### src/rtl/and_op_unit_if.sv
// Operand/result bundle for and_op_unit.
// Bit 0 is the MSB (big-endian numbering) on every vector.
// ANDOP_COND_EN adds the cond selector and the cond_true result.
interface and_op_unit_if #(
  parameter int unsigned WIDTH = 32
);
  logic             in_valid;
  logic [0:WIDTH-1] a;
  logic [0:WIDTH-1] b;
  logic             neg_a;
  logic             neg_b;
  logic             neg_res;
  logic [0:WIDTH-1] y;
  logic             out_valid;
  logic             zero;
`ifdef ANDOP_COND_EN
  logic [2:0]       cond;
  logic             cond_true;

  modport master (
    output in_valid, a, b, neg_a, neg_b, neg_res, cond,
    input  y, out_valid, zero, cond_true
  );

  modport slave (
    input  in_valid, a, b, neg_a, neg_b, neg_res, cond,
    output y, out_valid, zero, cond_true
  );
`else
  modport master (
    output in_valid, a, b, neg_a, neg_b, neg_res,
    input  y, out_valid, zero
  );

  modport slave (
    input  in_valid, a, b, neg_a, neg_b, neg_res,
    output y, out_valid, zero
  );
`endif
endinterface

### src/rtl/and_op_unit.sv
// Registered logical AND unit for the VCPU-32 execute stage.
// y = ((neg_a ? ~a : a) & (neg_b ? ~b : b)) ^ {neg_res}: AND, ANDCM, NAND, NOR.
// One register stage, valid tracking, zero flag.
// Optional macro ANDOP_COND_EN adds the registered condition evaluator.
module and_op_unit #(
  parameter int unsigned WIDTH = 32
) (
  input  logic         clk,
  input  logic         rst_n,
  and_op_unit_if.slave op
);

  logic [0:WIDTH-1] opa_c;
  logic [0:WIDTH-1] opb_c;
  logic [0:WIDTH-1] res_c;

  logic [0:WIDTH-1] y_q;
  logic [0:WIDTH-1] y_d;
  logic             zero_q;
  logic             zero_d;
  logic             valid_q;
  logic             valid_d;

`ifdef ANDOP_COND_EN
  logic             cond_q;
  logic             cond_d;

  // Condition codes evaluated on the unregistered result; bit 0 is the sign bit.
  function automatic logic cond_eval(input logic [2:0] sel, input logic [0:WIDTH-1] r);
    logic hit;
    hit = 1'b0;
    case (sel)
      3'd0:    hit = 1'b0;
      3'd1:    hit = (r == '0);
      3'd2:    hit = (r != '0);
      3'd3:    hit = r[0];
      3'd4:    hit = ~r[0];
      3'd5:    hit = r[WIDTH-1];
      3'd6:    hit = ~r[WIDTH-1];
      default: hit = 1'b1;
    endcase
    return hit;
  endfunction
`endif

  // Bitwise datapath with optional operand/result complement.
  always_comb begin
    opa_c = op.neg_a ? ~op.a : op.a;
    opb_c = op.neg_b ? ~op.b : op.b;
    res_c = (opa_c & opb_c) ^ {WIDTH{op.neg_res}};
  end

  // Next-state: capture on in_valid, otherwise hold result and drop valid.
  always_comb begin
    y_d     = y_q;
    zero_d  = zero_q;
    valid_d = 1'b0;
`ifdef ANDOP_COND_EN
    cond_d  = cond_q;
`endif
    if (op.in_valid) begin
      y_d     = res_c;
      zero_d  = (res_c == '0);
      valid_d = 1'b1;
`ifdef ANDOP_COND_EN
      cond_d  = cond_eval(op.cond, res_c);
`endif
    end
  end

  // Result register stage; async reset discards any in-flight result.
  always_ff @(posedge clk or negedge rst_n) begin
    if (!rst_n) begin
      y_q     <= '0;
      zero_q  <= 1'b0;
      valid_q <= 1'b0;
`ifdef ANDOP_COND_EN
      cond_q  <= 1'b0;
`endif
    end else begin
      y_q     <= y_d;
      zero_q  <= zero_d;
      valid_q <= valid_d;
`ifdef ANDOP_COND_EN
      cond_q  <= cond_d;
`endif
    end
  end

  // Outputs come straight from registers.
  assign op.y         = y_q;
  assign op.zero      = zero_q;
  assign op.out_valid = valid_q;
`ifdef ANDOP_COND_EN
  assign op.cond_true = cond_q;
`endif

endmodule

### src/flat_wrapper.sv
// flat-port wrapper written by rule: the top's interface ports become plain ports
module and_op_unit_flat 
#(
  parameter int unsigned WIDTH = 32
)
  (clk, rst_n, op_in_valid, op_a, op_b, op_neg_a, op_neg_b, op_neg_res, op_y, op_out_valid, op_zero);
  and_op_unit_if #(.WIDTH(WIDTH)) op_i ();
  input  logic clk;
  input  logic rst_n;
  input wire logic [$bits(op_i.in_valid)-1:0] op_in_valid;
  input wire logic [$bits(op_i.a)-1:0] op_a;
  input wire logic [$bits(op_i.b)-1:0] op_b;
  input wire logic [$bits(op_i.neg_a)-1:0] op_neg_a;
  input wire logic [$bits(op_i.neg_b)-1:0] op_neg_b;
  input wire logic [$bits(op_i.neg_res)-1:0] op_neg_res;
  output wire logic [$bits(op_i.y)-1:0] op_y;
  output wire logic [$bits(op_i.out_valid)-1:0] op_out_valid;
  output wire logic [$bits(op_i.zero)-1:0] op_zero;
  assign op_i.in_valid = op_in_valid;
  assign op_i.a = op_a;
  assign op_i.b = op_b;
  assign op_i.neg_a = op_neg_a;
  assign op_i.neg_b = op_neg_b;
  assign op_i.neg_res = op_neg_res;
  assign op_y = op_i.y;
  assign op_out_valid = op_i.out_valid;
  assign op_zero = op_i.zero;
  and_op_unit #(.WIDTH(WIDTH)) u_core (.clk(clk), .rst_n(rst_n), .op(op_i));
endmodule
### config.mk
export PLATFORM = ihp-sg13g2
export DESIGN_NAME = and_op_unit_flat
export DESIGN_NICKNAME = d
export VERILOG_FILES = /design/src/rtl/and_op_unit_if.sv /design/src/rtl/and_op_unit.sv /design/src/flat_wrapper.sv
export SDC_FILE = /design/constraint.sdc
export NUM_CORES = 1
export LEC_CHECK = 0
export ABC_AREA = 1
export BUFFER_PORTS_ARGS = -buffer_cell sg13g2_buf_2
export CORE_MARGIN = 22
export CORE_UTILIZATION = 34
export DETAILED_ROUTE_END_ITERATION = 7
export PLACE_DENSITY_LB_ADDON = 0.08
export REMOVE_ABC_BUFFERS = 1
export SLEW_MARGIN = 0
export SYNTH_ARGS = -nofsm -noshare
export SYNTH_HDL_FRONTEND = slang
export SYNTH_SLANG_ARGS = --single-unit
### constraint.sdc
create_clock -name clk -period 2.7 [get_ports clk]
set_input_delay 0.135 -clock clk [delete_from_list [all_inputs] [get_ports clk]]
set_output_delay 0.135 -clock clk [all_outputs]
set_load 0.01 [all_outputs]
==> summary.txt, run 1 <==
total CTS buffers -> 9
Slew HR -> 0.892
clock latency on the worst-skew pair -> 0.22 ns
vias per std cell -> 5.05
Syn Std Cell Area -> 4720 um^2
Metal3 wire length -> 4970 um
DRT Pass-1 Iters -> 2
Syn. warnings -> 1
clk_skew -> 0 ns
Worst Tran Pin Value -> 0.271 ns
TritonCTS clock tree -> built
CP Capture Type -> register
count of cell types in the netlist -> 18
Required @ worst endpoint -> 2.81 ns
CP max FO -> 8
CORE AREA -> 13,300 um^2
crit path time final -> 1.40 ns
Post-Syn Area per Cell -> 16.4 um^2
clock-pin slew on the worst setup and hold paths -> 0.04 ns
layout cell share with drive strength beyond 1 -> 0.313
Max Cap Viol -> 0
DRT iter0 DRCs -> 67
Lkg Pwr -> 0.511 uW
Antenna Nets Post-Route -> 0
Hold Path Class -> primary input to register
most frequent cells in the layout -> buf_2, xor2_1, nand2_1
H-tree depth -> 3
I/O Pins -> 104
vias -> 2,079
Max VDD drop -> 2840 uV
fmax -> 715 MHz
Post-CTS Setup Bufs -> 0
status -> finished, final reports clean
drt wl/cell -> 25.5 um
final setup vio count -> 0
clk buf depth -> 2
WP data arrival -> 1.51 ns
final hold vios -> 0
Slew Limit Fails -> 0
Die Y-Extent -> 162 um
final worst path period share -> 0.518
largest net degree at the start of global routing -> 9
Taps Inserted -> 0
Mapped Cells -> 287
All-Layer GR Usage -> 0.0557
post-route setup TNS -> 0 ns
clock root buffer -> buf_4
crit start category -> primary input
post-synthesis register bit count -> 34
port bufs -> 103
post-place setup slack -> 1.03 ns
Post-CTS Hold Fix Bufs -> 0
vias in the first global route -> 2,360
area grow syn2layout -> 16.6%
critical path class -> primary input to register
final setup margin -> 1.30 ns
non-filler cells, final -> 412
GPL Wtd Cong -> 0.535
PwrDens -> 245 nW/um^2
drt total wl -> 10,500 um
max-fanout violation count -> 0
sequential share of the synthesized area -> 0.353
Top Metal Used -> Metal4
Die W -> 162 um
first-pass GRT wire length -> 15,900 um
RSZ-0062 raised after global routing -> no
DR DRC count -> 0
Metal4 Routed Length -> 58 um
final global-route overflow total -> 0
total power -> 1350 uW
hpwl dp -> 8940 um
placed cell count -> 397
post-cts resize count -> 0
diode count -> 0
routed length on Metal2 -> 5470 um
Final nets -> 478
Top FF cell, synth -> dfrbpq_1
Starting Density -> 0.354
initial antenna violation count -> 0
CTS Sinks -> 34
Die ar. -> 26,200 um^2
row count -> 30
most common cell after layout, fill and taps aside -> buf_2
==> layer usage <==
layer,vias up,global-route usage
Metal2,900,0.132
Metal1,1169,-
Metal4,0,0
Metal3,10,0.0948
Metal5,-,0
==> logic make-up after synthesis <==
family | after synthesis | synth area share
AND/OR/NAND/NOR | 117 | 0.198
XOR/XNOR | 86 | 0.265
buffers and inverters | 19 | 0.108
AO/OA/AOI/OAI | 22 | 0.0423
multiplexers | 9 | 0.0346
flip-flops | 34 | 0.353
==> critical path, cell delays in order <==
cell	delay, ns
buf_2	0.07
buf_1	0.22
buf_1	0.29
xor2_1	0.17
nand2_1	0.08
xnor2_1	0.12
nor2_1	0.08
nand3_1	0.08
nor2_1	0.11
nand3_1	0.11
nand2_1	0.04
==> sequential cells by signal, indices dropped and copies added (netlist names) <==
signal and cells:
u_core.op.out_valid 1, u_core.op.y 32, u_core.op.zero 1
==> metrics by stage <==
step / cell area, um^2 / utilization / hold WS [ns]
floorplan: 4220 / - / 0.167
global placement: 5340 / 0.400 / 0.287
detailed placement: 5340 / 0.400 / 0.286
CTS: 5500 / 0.413 / 0.0908
global route: 5500 / 0.413 / 0.0951
finish: 5500 / 0.413 / 0.103
==> final cells by class <==
cell class,count,area (um^2)
sequential,34,1670
clock inverter,6,32.7
inverter,1,10.9
clock buffer,9,131
multi-input combinational,234,2540
timing repair buffer,128,1120
fill,877,7830
==> synth_stat cells, types with 2 or more instances <==
library cell	number	area share
buf_8	3	0.015
xnor2_1	28	0.086
xor2_1	58	0.18
mux2_1	9	0.035
a21oi_1	22	0.042
nand2_2	7	0.016
buf_4	2	0.0062
nand3_1	13	0.025
buf_1	5	0.0077
buf_16	8	0.077
nor2_1	31	0.048
nor2_2	7	0.016
nand2_1	56	0.086
dfrbpq_1	34	0.35
==> power breakdown <==
group          total [uW]  internal [uW]  switching (uW)
sequential            780            756            23.9
clock                 256            129             127
combinational         314            155             159
==> path summary, 6_finish.rpt <==
path / start / cells past startpoint / to / slack, ns
setup / recovery: op_neg_b / 11 / u_core.op.zero / 1.30
hold / removal: op_in_valid / 2 / u_core.op.y[21] / 0.10
setup reg to reg: u_core.op.y[28] / 2 / u_core.op.y[28] / 2.27
hold reg to reg: u_core.op.y[2] / 2 / u_core.op.y[2] / 0.30
max in group asynchronous: rst_n / 3 / u_core.op.y[8] / 1.97
min in group asynchronous: rst_n / 1 / u_core.op.y[22] / 0.14
No activity file was read; power rests on OpenSTA's default activity.
==> inputs of run 2 (changes only) <==
--- a/config.mk
+++ b/config.mk
@@ -5,7 +5,7 @@
 export SDC_FILE = /design/constraint.sdc
 export NUM_CORES = 1
 export LEC_CHECK = 0
-export ABC_AREA = 1
+export ABC_AREA = 0
 export BUFFER_PORTS_ARGS = -buffer_cell sg13g2_buf_2
 export CORE_MARGIN = 22
 export CORE_UTILIZATION = 34
==> constraint.sdc (replaced) <==
create_clock -name clk -period 1.3 [get_ports clk]
set_input_delay 0.065 -clock clk [delete_from_list [all_inputs] [get_ports clk]]
set_output_delay 0.065 -clock clk [all_outputs]
set_load 0.01 [all_outputs]
==> run 2 against run 1 <==
Net effect: area after synthesis hardly changed; critical path depth decreased by 2; synthesized cell count is 5.2% higher; highest routed layer unchanged.
==> summary.txt, run 2 <==
CP max FO -> 8 (unchanged)
count of cell types in the netlist -> 16 (-2)
CTS Sinks -> 34 (unchanged)
port bufs -> 103 (unchanged)
post-synthesis register bit count -> 34 (unchanged)
Die Y-Extent -> 162 um (about the same)
Slew HR -> 0.910 (+0.0179)
CP Capture Type -> register
clk buf depth -> 2 (unchanged)
final setup vio count -> 0 (unchanged)
hpwl dp -> 9670 um (+8.1%)
fmax -> 872 MHz
CORE AREA -> 13,300 um^2 (unchanged)
total CTS buffers -> 9 (unchanged)
placed cell count -> 456 (+15%)
row count -> 30 (unchanged)
vias in the first global route -> 2,668 (+13%)
Max Cap Viol -> 0 (unchanged)
Syn. warnings -> 1 (unchanged)
max FFs per register -> 32 (unchanged)
critical path class -> primary input to register
clock root buffer -> buf_4
vias per std cell -> 5.31 (+5.2%)
post-route setup TNS -> 0 ns (unchanged)
Max VDD drop -> 11,000 uV (+290%)
DR DRC count -> 0 (unchanged)
Hold Path Class -> primary input to async pin
count leader, synth -> xnor2_1
final worst path period share -> 0.882
Slew Limit Fails -> 0 (unchanged)
Mapped Cells -> 302 (+5.2%)
Starting Density -> 0.354 (about the same)
PwrDens -> 453 nW/um^2 (+85%)
fin util -> 0.462 (+0.0499)
Worst Tran Pin Value -> 0.226 ns (-0.0450 ns)
Die W -> 162 um (about the same)
clk_skew -> 0 ns (unchanged)
I/O Pins -> 104 (unchanged)
most common cell after layout, fill and taps aside -> buf_2
H-tree depth -> 3 (unchanged)
vias -> 2,500 (+20%)
initial antenna violation count -> 0 (unchanged)
sequential share of the synthesized area -> 0.353 (about the same)
CP Launch Point -> op_neg_a
Die ar. -> 26,200 um^2 (about the same)
crit path time final -> 1.15 ns
final global-route overflow total -> 0 (unchanged)
first-pass GRT wire length -> 17,300 um (+9.1%)
clock latency on the worst-skew pair -> 0.23 ns (about the same)
Antenna Nets Post-Route -> 0 (unchanged)
All-Layer GR Usage -> 0.0600 (+0.00423)
DRT Pass-1 Iters -> 4 (+2)
max-fanout violation count -> 0 (unchanged)
Synth top area share -> 0.353 (about the same)
Top FF cell, synth -> dfrbpq_1
status -> finished, final reports clean
Synth area leaders -> dfrbpq_1, xnor2_1, or3_1, nand3_1, nor2b_1
TritonCTS clock tree -> built
most area-hungry cell type in the Yosys netlist -> dfrbpq_1
final hold vios -> 0 (unchanged)
diode count -> 0 (unchanged)
Final nets -> 537 (+12%)
Fill cells -> 884 (+0.80%)
worst reg2reg setup slack -> 0.89 ns (-1.38 ns)
layout cell share with drive strength beyond 1 -> 0.285 (-0.0286)
Lkg Pwr -> 0.473 uW (-7.5%)
crit start category -> primary input
DRT iter0 DRCs -> 93 (+39%)
non-filler cells, final -> 471 (+14%)
RSZ-0062 raised after global routing -> no
synth cell count leaders -> xnor2_1, dfrbpq_1
largest net degree at the start of global routing -> 9 (unchanged)
Post-Syn Area per Cell -> 15.6 um^2 (-5.0%)
drt total wl -> 11,300 um (+7.5%)
GPL Wtd Cong -> 0.546 (+2.1%)
area grow syn2layout -> 30.7%
r2r startpoint -> u_core.op.y[7]
Syn Std Cell Area -> 4720 um^2 (about the same)
clock-pin slew on the worst setup and hold paths -> 0.04 ns (about the same)
drt wl/cell -> 24.0 um (-6.0%)
Required @ worst endpoint -> 1.42 ns (-1.39 ns)
Taps Inserted -> 0 (unchanged)
most frequent cells in the layout -> buf_2, xnor2_1, buf_1
WP data arrival -> 1.26 ns (-0.25 ns)
## run 2: repair_timing
item	in CTS	in global routing
setup buffers	0	0
resized for setup	0	1
endpoints found under the setup margin	0	1
hold buffers	0	0
## run 2: metrics by stage
stage	area, um^2	setup slack (ns)	hold slack, ns	power [uW]
CTS	6160	0.107	0.0959	2830
global route	6170	0.0897	0.0844	2950
detailed placement	5990	-0.121	0.287	2280
finish	6170	0.153	0.0890	2790
floorplan	4360	0.375	0.0972	1890
global placement	5990	-0.112	0.285	2270
## run 2: power by group
| part | switching [uW] | internal (uW) | total, uW |
|---|---|---|---|
| logic | 328 | 354 | 682 |
| clock network | 272 | 267 | 539 |
| registers | 41.2 | 1530 | 1570 |
| total | 641 | 2150 | 2790 |
## run 2: metal layers
layer	up-vias	track usage	wire, um
Metal5	-	0	0
Metal4	0	0	115
Metal3	31	0.0974	5080
Metal2	1066	0.148	6090
Metal1	1403	-	-
## run 2: worst max-delay path: stages
cell and delay (ns):
buf_2 0.11, buf_8 0.11, buf_8 0.09, xnor2_1 0.12, o21ai_1 0.13, nand4_1 0.18, nor4_2 0.18, and4_1 0.19
mux2_1 0.09
## run 2: cells by family after synthesis
family / synth area share
xor+xnor: 0.197
buf+inv: 0.0765
mux: 0.00385
simple gates: 0.308
flops: 0.353
compound gates: 0.0615
## run 2: path summary, 6_finish.rpt
| path | cells after the start | to |
|---|---|---|
| setup reg to reg | 2 | u_core.op.y[7] |
| hold / removal | 1 | u_core.op.y[15] |
| setup / recovery | 9 | u_core.op.zero |
| hold reg to reg | 2 | u_core.op.y[9] |
| max in group asynchronous | 2 | u_core.op.out_valid |
| min in group clk | 3 | u_core.op.y[15] |
## run 2: layout make-up
type / count / area, um^2 / share of cell area
multi-input combinational: 246 / 2700 / 0.438
timing repair buffer: 176 / 1640 / 0.265
sequential: 34 / 1670 / 0.270
clock buffer: 9 / 131 / 0.0212
clock inverter: 6 / 32.7 / 0.00530
==> inputs of run 3 (changes only) <==
--- a/config.mk
+++ b/config.mk
@@ -10,7 +10,7 @@
 export CORE_MARGIN = 22
 export CORE_UTILIZATION = 34
 export DETAILED_ROUTE_END_ITERATION = 7
-export PLACE_DENSITY_LB_ADDON = 0.08
+export PLACE_DENSITY = 0.68
 export REMOVE_ABC_BUFFERS = 1
 export SLEW_MARGIN = 0
 export SYNTH_ARGS = -nofsm -noshare
==> run 3 against run 2 <==
Net effect: combinational power is essentially flat; clock power barely moved; clock skew unchanged; via count is 0.96% higher; critical path type unchanged; sequential power hardly changed; final cell count fell by 1.3%; critical endpoint unchanged; power decreased by 0.19%.
==> summary.txt, run 3 (synthesis gave the netlist of run 2 again) <==
WP data arrival -> 1.29 ns (+0.03 ns)
Slew Limit Fails -> 0 (unchanged)
diode count -> 0 (unchanged)
most common cell after layout, fill and taps aside -> buf_2
CORE AREA -> 13,300 um^2 (unchanged)
final setup margin -> 0.118 ns (-0.0356 ns)
Required @ worst endpoint -> 1.41 ns (about the same)
Net Sw Power -> 644 uW (+0.40%)
TritonCTS clock tree -> built
Die ar. -> 26,200 um^2 (unchanged)
max-fanout violation count -> 0 (unchanged)
clock-pin slew on the worst setup and hold paths -> 0.04 ns (about the same)
Max VDD drop -> 6100 uV (-45%)
Post-CTS Hold Fix Bufs -> 0 (unchanged)
Die W -> 162 um (unchanged)
Hold Path Class -> primary input to register
DRT Pass-1 Iters -> 4 (unchanged)
post-cts resize count -> 0 (unchanged)
first-pass GRT wire length -> 17,100 um (-1.3%)
Taps Inserted -> 0 (unchanged)
final hold vios -> 0 (unchanged)
Final nets -> 531 (-1.1%)
DR DRC count -> 0 (unchanged)
critical path class -> primary input to register
row count -> 30 (unchanged)
crit path time final -> 1.18 ns (+0.0356 ns)
Clk network pwr share -> 0.193 (about the same)
port bufs -> 103 (unchanged)
crit start category -> primary input
Comb pwr share -> 0.243 (about the same)
hpwl dp -> 9820 um (+1.5%)
CP max FO -> 7 (-1)
H-tree depth -> 3 (unchanged)
clk_skew -> 0 ns (unchanged)
Max Cap Viol -> 0 (unchanged)
most frequent cells in the layout -> buf_2, xnor2_1, buf_1
Seq pwr share -> 0.564 (about the same)
initial antenna violation count -> 0 (unchanged)
clock latency on the worst-skew pair -> 0.22 ns (about the same)
I/O Pins -> 104 (unchanged)
vias per std cell -> 5.43 (+2.3%)
clk buf depth -> 2 (unchanged)
DRT iter0 DRCs -> 119 (+28%)
Lkg Pwr -> 0.479 uW (+1.3%)
placed cell count -> 450 (-1.3%)
Die Y-Extent -> 162 um (unchanged)
PwrDens -> 457 nW/um^2 (+0.90%)
non-filler cells, final -> 465 (-1.3%)
vias -> 2,524 (+0.96%)
fmax -> 846 MHz (-3.0%)
vias in the first global route -> 2,639 (-1.1%)
switching share of power -> 0.231 (+0.00137)
placed cell areas -> 5940 um^2 (-0.94%)
largest net degree at the start of global routing -> 9 (unchanged)
drt total wl -> 11,300 um (+0.18%)
clock root buffer -> buf_4
Non-Filler Cell Area, Final -> 6100 um^2 (-1.1%)
RSZ-0062 raised after global routing -> no
Post-CTS Setup Bufs -> 0 (unchanged)
CP Capture Type -> register
final worst path period share -> 0.909 (+0.0274)
drt wl/cell -> 24.3 um (+1.5%)
All-Layer GR Usage -> 0.0590 (-0.00102)
status -> finished, final reports clean
Internal -> 2140 uW (-0.37%)
max FFs per register -> 32 (unchanged)
Starting Density -> 0.354 (unchanged)
total CTS buffers -> 9 (unchanged)
final setup vio count -> 0 (unchanged)
post-place setup slack -> -0.122 ns (-0.000966 ns)
area grow syn2layout -> 29.3%
Worst Tran Pin Value -> 0.250 ns (+0.0237 ns)
Fill cells -> 859 (-2.8%)
Slew HR -> 0.900 (-0.00946)
final global-route overflow total -> 0 (unchanged)
CTS Sinks -> 34 (unchanged)
GPL Wtd Cong -> 0.569 (+4.3%)
Antenna Nets Post-Route -> 0 (unchanged)
layout cell share with drive strength beyond 1 -> 0.280 (-0.00493)
## run 3: cell count changes in the layout (fill, tap and decap cells not counted)
cell and change:
buf_2 -5, buf_1 -3, buf_4 +4, nor4_2 -1, buf_8 -2, nor4_1 +1
## run 3: final cells by class
class / instances / area, um^2 / area share
repair buffers: 170 / 1580 / 0.259
flip-flops and latches: 34 / 1670 / 0.273
clock inverters: 6 / 32.7 / 0.00535
multi-input cells: 246 / 2690 / 0.441
clock buffers: 9 / 131 / 0.0214
## run 3: worst paths after layout
path	to	from	slack, ns	depth (start not counted)
max in group asynchronous	u_core.op.out_valid	rst_n	0.88	2
setup / recovery	u_core.op.zero	op_neg_a	0.12	9
hold reg to reg	u_core.op.y[31]	u_core.op.y[31]	0.30	2
min in group asynchronous	u_core.op.y[22]	rst_n	0.10	1
setup reg to reg	u_core.op.zero	u_core.op.zero	0.86	1
hold / removal	u_core.op.y[22]	op_in_valid	0.09	3
## run 3: layer usage
metal / track usage / vias to the layer above / wire length, um
Metal5: 0 / - / 0
Metal4: 0 / 0 / 114
Metal3: 0.101 / 28 / 5420
Metal2: 0.138 / 1113 / 5780
Metal1: - / 1383 / -
## run 3: metrics by stage
stage / util / hold WS, ns / TNS (ns) / total power (uW)
floorplan: - / 0.0972 / 0 / 1890
CTS: 0.457 / 0.0735 / 0 / 2810
detailed placement: 0.445 / 0.288 / -0.122 / 2270
finish: 0.457 / 0.0853 / 0 / 2790
global route: 0.457 / 0.0766 / 0 / 2930
global placement: 0.445 / 0.284 / -0.0922 / 2260
## run 3: power by group through the flow
stage	Clock [uW]	Sequential (uW)	Combinational, uW
2_1_floorplan	0	1610	281
3_3_place_gp	0	1580	673
3_5_place_dp	0	1590	686
4_1_cts	553	1570	688
5_1_grt	598	1580	752
6_report	538	1570	679
## run 3: critical path, stage by stage
cell and delay [ns]:
buf_2 0.10, buf_8 0.10, buf_8 0.08, xnor2_1 0.12, o21ai_1 0.14, nand4_1 0.14
nor4_1 0.25, and4_1 0.21, mux2_1 0.09
